### src/rtl/aqua_change_dispenser.sv
// aqua_change_dispenser: coin hopper sequencer for vending change; AQUA_HOPPER_TIMEOUT_EN adds a hopper ack timeout with sticky err
module aqua_change_dispenser #(
    parameter int TIMEOUT_CYCLES = 16
) (
    input  logic       clk,
    input  logic       reset,
    input  logic       change_valid,
    input  logic [3:0] change,
    input  logic       hopper_ack,
    output logic       coin10,
    output logic       coin5,
    output logic       busy,
    output logic       done,
    output logic       err,
    output logic [3:0] remaining
);
    typedef enum logic [1:0] {IDLE, REQ, GAP, DONE} state_t;
    typedef logic [$clog2(TIMEOUT_CYCLES + 1)-1:0] tcnt_t;
    state_t     state, state_n;
    logic [3:0] rem_n, dec;
    logic       legal, accept, err_n, timeout;
    always_comb begin
        legal   = change == 4'd0 || change == 4'd5 || change == 4'd10 || change == 4'd15;
        accept  = state == IDLE && change_valid && legal;
        dec     = remaining >= 4'd10 ? remaining - 4'd10 : remaining >= 4'd5 ? remaining - 4'd5 : 4'd0;
        state_n = state;
        rem_n   = remaining;
        unique case (state)
            IDLE: if (accept) begin
                rem_n   = change;
                state_n = change == 4'd0 ? DONE : REQ;
            end
            REQ: if (hopper_ack) begin
                rem_n   = dec;
                state_n = dec != 4'd0 ? GAP : DONE;
            end else if (timeout) begin
                state_n = IDLE;
            end
            GAP:  state_n = REQ;
            DONE: state_n = IDLE;
        endcase
    end
`ifdef AQUA_HOPPER_TIMEOUT_EN
    tcnt_t tcnt;
    logic  sticky;
    assign timeout = state == REQ && !hopper_ack && tcnt == tcnt_t'(TIMEOUT_CYCLES - 1);
    assign err_n   = (change_valid && !accept) || timeout || (sticky && !accept);
    always_ff @(posedge clk or negedge reset) begin
        if (!reset) begin
            tcnt   <= '0;
            sticky <= 1'b0;
        end else begin
            tcnt   <= state == REQ && state_n == REQ ? tcnt + 1'b1 : '0;
            sticky <= timeout || (sticky && !accept);
        end
    end
`else
    assign timeout = 1'b0;
    assign err_n   = change_valid && !accept;
`endif
    always_ff @(posedge clk or negedge reset) begin
        if (!reset) begin
            state     <= IDLE;
            remaining <= 4'd0;
            coin10    <= 1'b0;
            coin5     <= 1'b0;
            busy      <= 1'b0;
            done      <= 1'b0;
            err       <= 1'b0;
        end else begin
            state     <= state_n;
            remaining <= rem_n;
            coin10    <= state_n == REQ && rem_n >= 4'd10;
            coin5     <= state_n == REQ && rem_n < 4'd10;
            busy      <= state_n != IDLE;
            done      <= state_n == DONE;
            err       <= err_n;
        end
    end
endmodule

### config.mk
export PLATFORM = ihp-sg13g2
export DESIGN_NAME = aqua_change_dispenser
export DESIGN_NICKNAME = d
export VERILOG_FILES = /design/src/rtl/aqua_change_dispenser.sv
export SDC_FILE = /design/constraint.sdc
export NUM_CORES = 1
export LEC_CHECK = 0
export CORE_AREA = 25 25 88 91
export CTS_CLUSTER_SIZE = 8
export DETAILED_ROUTE_END_ITERATION = 12
export DIE_AREA = 0 0 113 116
export DONT_BUFFER_PORTS = 1
export SLEW_MARGIN = 40
export SYNTH_ARGS = -nofsm -noshare
export SYNTH_HDL_FRONTEND = slang
export SYNTH_SLANG_ARGS = --single-unit
### constraint.sdc
create_clock -name clk -period 1.4 [get_ports clk]
set_clock_uncertainty 0.1 [all_clocks]
set_input_delay 0.07 -clock clk [delete_from_list [all_inputs] [get_ports clk]]
set_output_delay 0.07 -clock clk [all_outputs]
set_load 0.01 [all_outputs]
==> results of run 1 <==
repair_timing:
item                                   CTS  global route
endpoints found under the hold margin   16             0
setup buffers                            0             0
hold buffers                             4             0
synth_stat cells, drive strengths merged:
| master | count |
|---|---|
| dfrbpq | 11 |
| a21oi | 8 |
| inv | 8 |
| o21ai | 8 |
| nand2b | 5 |
| nand3 | 5 |
| and2 | 3 |
| buf | 3 |
| nand2 | 3 |
| a221oi | 2 |
| a22oi | 2 |
| and3 | 2 |
| and4 | 2 |
| nand3b | 2 |
| nand4 | 2 |
| nor2 | 2 |
| nor3 | 2 |
| nor4 | 2 |
| or2 | 2 |
| or4 | 2 |
| xnor2 | 2 |
| a21o | 1 |
| mux2 | 1 |
metal layers:
metal,wire (µm),up-vias,global-route usage (%)
Metal1,-,317,-
Metal2,1340,310,6.89
Metal3,1190,8,4.40
Metal4,28,0,0
Metal5,0,-,0
worst min-delay path by stage:
stage / from / endpoint / cells after the start
after floorplan: change_valid / err / 2
after global placement: change_valid / err / 2
after detailed placement: change_valid / err / 2
after CTS: change_valid / state[0] / 2
after global routing: change_valid / state[0] / 2
final: change_valid / state[0] / 2
critical path: stages, from the launching register on:
cell,delay [ps]
dfrbpq_1,230
buf_1,130
nor2_1,190
inv_1,60
a21oi_1,100
or4_1,130
and4_2,180
logic make-up (layout without fill, tap and decap cells):
| kind of cell | Yosys count | in the layout | share of synthesized area [%] |
|---|---|---|---|
| buf+inv | 11 | 21 | 8.46 |
| simple gates | 34 | 34 | 27.7 |
| mux | 1 | 1 | 1.46 |
| xor+xnor | 2 | 2 | 2.33 |
| compound gates | 21 | 21 | 16.8 |
| flops | 11 | 11 | 43.3 |
sequential cells by signal (all words and copies together), names as in the netlist:
| name | count |
|---|---|
| done | 1 |
| state | 2 |
| coin5 | 1 |
| err | 1 |
| busy | 1 |
| coin10 | 1 |
| remaining | 4 |
metrics by stage:
stage	instances	worst slack [ps]	total power (W)	util, %	area, µm²
3_3_place_gp	81	205	0.00103	30.2	1210
4_1_cts	89	178	0.00116	32.7	1310
5_1_grt	90	49.0	0.00123	32.9	1320
2_1_floorplan	80	241	0.000972	-	1240
6_report	90	168	0.00116	32.9	1320
3_5_place_dp	81	202	0.00105	30.2	1210
cell type report:
class | count | area, µm² | share of cell area (%)
Sequential cell | 11 | 539 | 40.9
Clock inverter | 1 | 5.44 | 0.413
Multi-Input combinational cell | 58 | 601 | 45.6
Timing Repair Buffer | 9 | 102 | 7.71
Inverter | 8 | 43.5 | 3.31
Clock buffer | 3 | 27.2 | 2.07
power by group through the flow:
stage	Combinational (W)	Clock, W	Sequential (W)
final	0.000361	0.000109	0.000690
after detailed placement	0.000344	0	0.000702
after floorplan	0.000303	0	0.000668
after global routing	0.000403	0.000126	0.000705
after CTS	0.000358	0.000111	0.000694
after global placement	0.000337	0	0.000698
==> run_results.csv, run 1 <==
group,metric,value,unit
run_status,status,"complete, no violations",
critical_path,critPathCaptureType,"flop",
pwr,p_leak,173,nW
sta,hold_violations,0,
global_route,antenna_found_initial,0,
critical_path,arrival,1180,ps
sta,tightest_slew,232,ps
synthesis,netlist_area,0.00124,mm²
synthesis,synth_seq_cells,11,
detailed_routing,vias,635,
critical_path,worstReg2RegStart,"state[0]",
clocking,clkTransAtPathRegs,70,ps
pwr,power.share.clock,9.4,%
detailed_routing,routed_via_density,7.06,
sta,rsz0062_at_grt,"false",
floorplan,num_io_pins,17,
finish,fillers,272,
sta,drv_slew,0,
synthesis,synth_top_cell_area_share,43.3,%
placement,place.detailed.hpwl,1990,µm
run,cap_violations,0,
critical_path,r2r_end,"coin10",
floorplan,start_util,31.0,%
detailed_routing,drc_errors,0,
sta,drv_fanout,0,
detailed_routing,wl,2560,µm
floorplan,fp.coreArea,0.00401,mm²
critical_path,critPathLaunch,"state[0]",
sta,whs,7.39,ps
placement,gp_congestion,0.494,
pwr,swShare,32.1,%
floorplan,die_h,116,µm
global_route,grt-ovfl-total,0,
detailed_routing,drtPass1Iterations,4,
finish,syn_to_final_growth,5.83,%
synthesis,syn_inst,80,
synthesis,avgSynthCellArea,15.6,µm²
sta,setup_tns,0,ps
synthesis,synth_area_leaders,"dfrbpq_1, a21oi_1, o21ai_1, buf_8, nand2b_1",
synthesis,synth.net_count,88,
pwr,p_sw,0.000372,W
global_route,grt_pass1_wl,3990,µm
floorplan,die_width,113,µm
detailed_routing,postRouteAntennaNets,0,
clocking,clockBufferDepth,2,
finish,drive_above_1_share,4.44,%
synthesis,synth_warnings,1,
synthesis,ys_types,25,
global_route,grt_max_degree,12,
clocking,h-tree-depth,1,
finish,mostFrequentLayoutCells,"dfrbpq_1, inv_1, o21ai_1, a21oi_1",
global_route,grt_usage,2.76,%
clocking,cts_tree,"built",
sta,relSlewSlack,90.7,%
floorplan,num_rows,17,
critical_path,crit_end,"coin10",
critical_path,rr_worst_depth,6,
pwr,p_int,0.000787,W
finish,nets,99,
pwr,irDropWorstVdd,3.49,mV
clocking,clock_latency,170,ps
pwr,seq_power_share,59.5,%
clocking,clock-sinks,11,
critical_path,rrSetupSlack,170,ps
sta,finalSetupViolCount,0,
pwr,power.density,880,mW/mm²
sta,fin_crit_sh,88.0,%
critical_path,cp-start-kind,"flop",
sta,period_needed,1230,ps
clocking,cts_buffers,3,
floorplan,die-area,0.0131,mm²
pwr,combPwrFrac,31.1,%
critical_path,critPathRequiredTime,1350,ps
finish,diodes,0,
clocking,root_buffer,"buf_2",
synthesis,yosysSeqAreaShare,43.3,%
global_route,grt_pass1_vias,628,
placement,port_buffers,0,
floorplan,tap_cells,0,
detailed_routing,drt_iter0_drc,62,
critical_path,worstPathMaxFanout,6,
detailed_routing,wl_per_cell,28.4,µm
sta,fmax,812,MHz
critical_path,crit_type,"reg -> reg",
clocking,post_cts_resized,0,
hold_path,min_path_type,"in -> reg",
synthesis,synth.largest_area_cell,"dfrbpq_1",
finish,final_common_cell,"dfrbpq_1",
(Power assumes the default switching activity.)
==> run 2: changes to the inputs <==
--- a/config.mk
+++ b/config.mk
@@ -10,6 +10,7 @@
 export DETAILED_ROUTE_END_ITERATION = 12
 export DIE_AREA = 0 0 113 116
 export DONT_BUFFER_PORTS = 1
+export PLACE_DENSITY = 0.57
 export SLEW_MARGIN = 40
 export SYNTH_ARGS = -nofsm -noshare
 export SYNTH_HDL_FRONTEND = slang
==> run 2 against run 1 <==
Utilization is the same. Clock power is 8% higher. Critical endpoint unchanged. Power grew 0.36%. Critical path type unchanged.
==> run_results.csv, run 2 (synthesized netlist as in run 1, its figures left out) <==
group,metric,value,unit
pwr,irDropWorstVdd,1.97,mV
finish,fillers,284,
pwr,power.density,883,mW/mm²
critical_path,worstReg2RegStart,"state[0]",
placement,gp_congestion,0.502,
critical_path,crit_end,"coin10",
sta,fmax,790,MHz
sta,drv_fanout,0,
sta,drv_slew,0,
finish,multi_input_area,601,µm²
critical_path,critPathLaunch,"state[0]",
sta,rsz0062_at_grt,"false",
finish,final_common_cell,"dfrbpq_1",
global_route,grt_use_metal2,7.49,%
floorplan,die_h,116,µm
hold_path,min_path_type,"in -> reg",
detailed_routing,drtPass1Iterations,4,
detailed_routing,drt-metal2-wl,1360,µm
run_status,status,"complete, no violations",
clocking,clock-sinks,11,
sta,hold_violations,0,
critical_path,slowest_stage,"dfrbpq_1",
global_route,top_usage_layer,"Metal2",
critical_path,r2r_end,"coin10",
critical_path,rrSetupSlack,130,ps
clocking,clkTransAtPathRegs,70,ps
critical_path,rr_worst_depth,5,
critical_path,critPathRequiredTime,1350,ps
finish,largestRegisters,"remaining (4), state (2)",
detailed_routing,drt_iter0_drc,60,
clocking,cts_hold_buffers,4,
critical_path,worstPathMaxFanout,7,
sta,whs,2.03,ps
finish,diodes,0,
floorplan,num_rows,17,
finish,postLayoutCellArea,0.00132,mm²
detailed_routing,dr_wl_metal4,51,µm
finish,regArea,539,µm²
global_route,grt_pass1_vias,597,
floorplan,die_width,113,µm
floorplan,die-area,0.0131,mm²
detailed_routing,postRouteAntennaNets,0,
sta,finalSetupViolCount,0,
pwr,p_leak,169,nW
clocking,root_buffer,"buf_2",
finish,syn_to_final_growth,5.83,%
clocking,clock_latency,170,ps
critical_path,cp_slowest_stage_delay,260,ps
finish,drive_above_1_share,4.44,%
detailed_routing,drc_errors,0,
clocking,h-tree-depth,1,
global_route,grtUsagemetal4,0,%
sta,tightest_slew,234,ps
run,cap_violations,0,
detailed_routing,vias,618,
sta,setup_tns,0,ps
global_route,grt_max_degree,12,
global_route,grt_pass1_wl,3930,µm
floorplan,start_util,31.0,%
placement,place.detailed.hpwl,1960,µm
critical_path,critPathCaptureType,"flop",
detailed_routing,routed_via_density,6.87,
sta,relSlewSlack,90.7,%
detailed_routing,wl,2520,µm
clocking,clockBufferDepth,2,
critical_path,arrival,1220,ps
placement,port_buffers,0,
pwr,finalPower,0.00116,W
critical_path,cp-start-kind,"flop",
floorplan,num_io_pins,17,
sta,fin_crit_sh,90.4,%
clocking,cts_setup_buffers,0,
finish,nets,99,
clocking,post_cts_resized,0,
global_route,use_metal3,3.92,%
clocking,cts_tree,"built",
finish,top_register,"remaining",
global_route,grt_usage,2.76,%
finish,mostFrequentLayoutCells,"dfrbpq_1, inv_1, o21ai_1, a21oi_1",
detailed_routing,wl_per_cell,28.0,µm
finish,largest_reg_flops,4,
detailed_routing,wl_metal3,1110,µm
floorplan,tap_cells,0,
critical_path,crit_type,"reg -> reg",
global_route,grt-ovfl-total,0,
global_route,antenna_found_initial,0,
floorplan,fp.coreArea,0.00401,mm²
clocking,cts_buffers,3,
placement,placed_cell_area,0.00121,mm²
critical_path,crit_path_cell_trace,"and2_1 > nand4_1 > a221oi_1 > or4_1 > and4_2",
sta,period_needed,1270,ps
-- run 2: cell counts in the layout (fill, tap and decap cells not counted) --
No cell type changed its count.
-- run 2: final cells by class --
type | count | area share [%]
inverters | 8 | 3.31
multi-input cells | 58 | 45.6
clock inverters | 1 | 0.413
repair buffers | 9 | 7.71
clock buffers | 3 | 2.07
flip-flops and latches | 11 | 40.9
-- run 2: worst max-delay path, delay by kind of cell (launching register included) --
kind               cells  cell delay [ps]
AOI/OAI and AO/OA      1              200
DFF                    1              260
and+or+nand+nor        4              590
-- run 2: through the flow --
stage          instances  utilization, %  setup slack, ps
3_5_place_dp          81            30.2              163
3_3_place_gp          81            30.2              163
2_1_floorplan         80               -              241
5_1_grt               90            32.9             38.5
6_report              90            32.9              134
4_1_cts               89            32.7              143
-- run 2: how the worst min path moves through the flow --
stage                            start            to  cells after the start
after floorplan           change_valid           err                      2
after global placement    change_valid           err                      2
after detailed placement         reset          busy                      0
after CTS                    change[2]  remaining[0]                      4
after global routing         change[2]  remaining[0]                      4
final                        change[2]  remaining[0]                      4
-- run 2: report_power, final --
part / internal (W) / switching, W
Sequential: 0.000581 / 0.000104
Clock: 0.0000452 / 0.0000724
Combinational: 0.000160 / 0.000200
-- run 2: per-layer routing --
layer | vias to the layer above | part of all wire, %
Metal1 | 320 | -
Metal2 | 281 | 54
Metal3 | 17 | 44
Metal4 | 0 | 2.0
Metal5 | - | 0
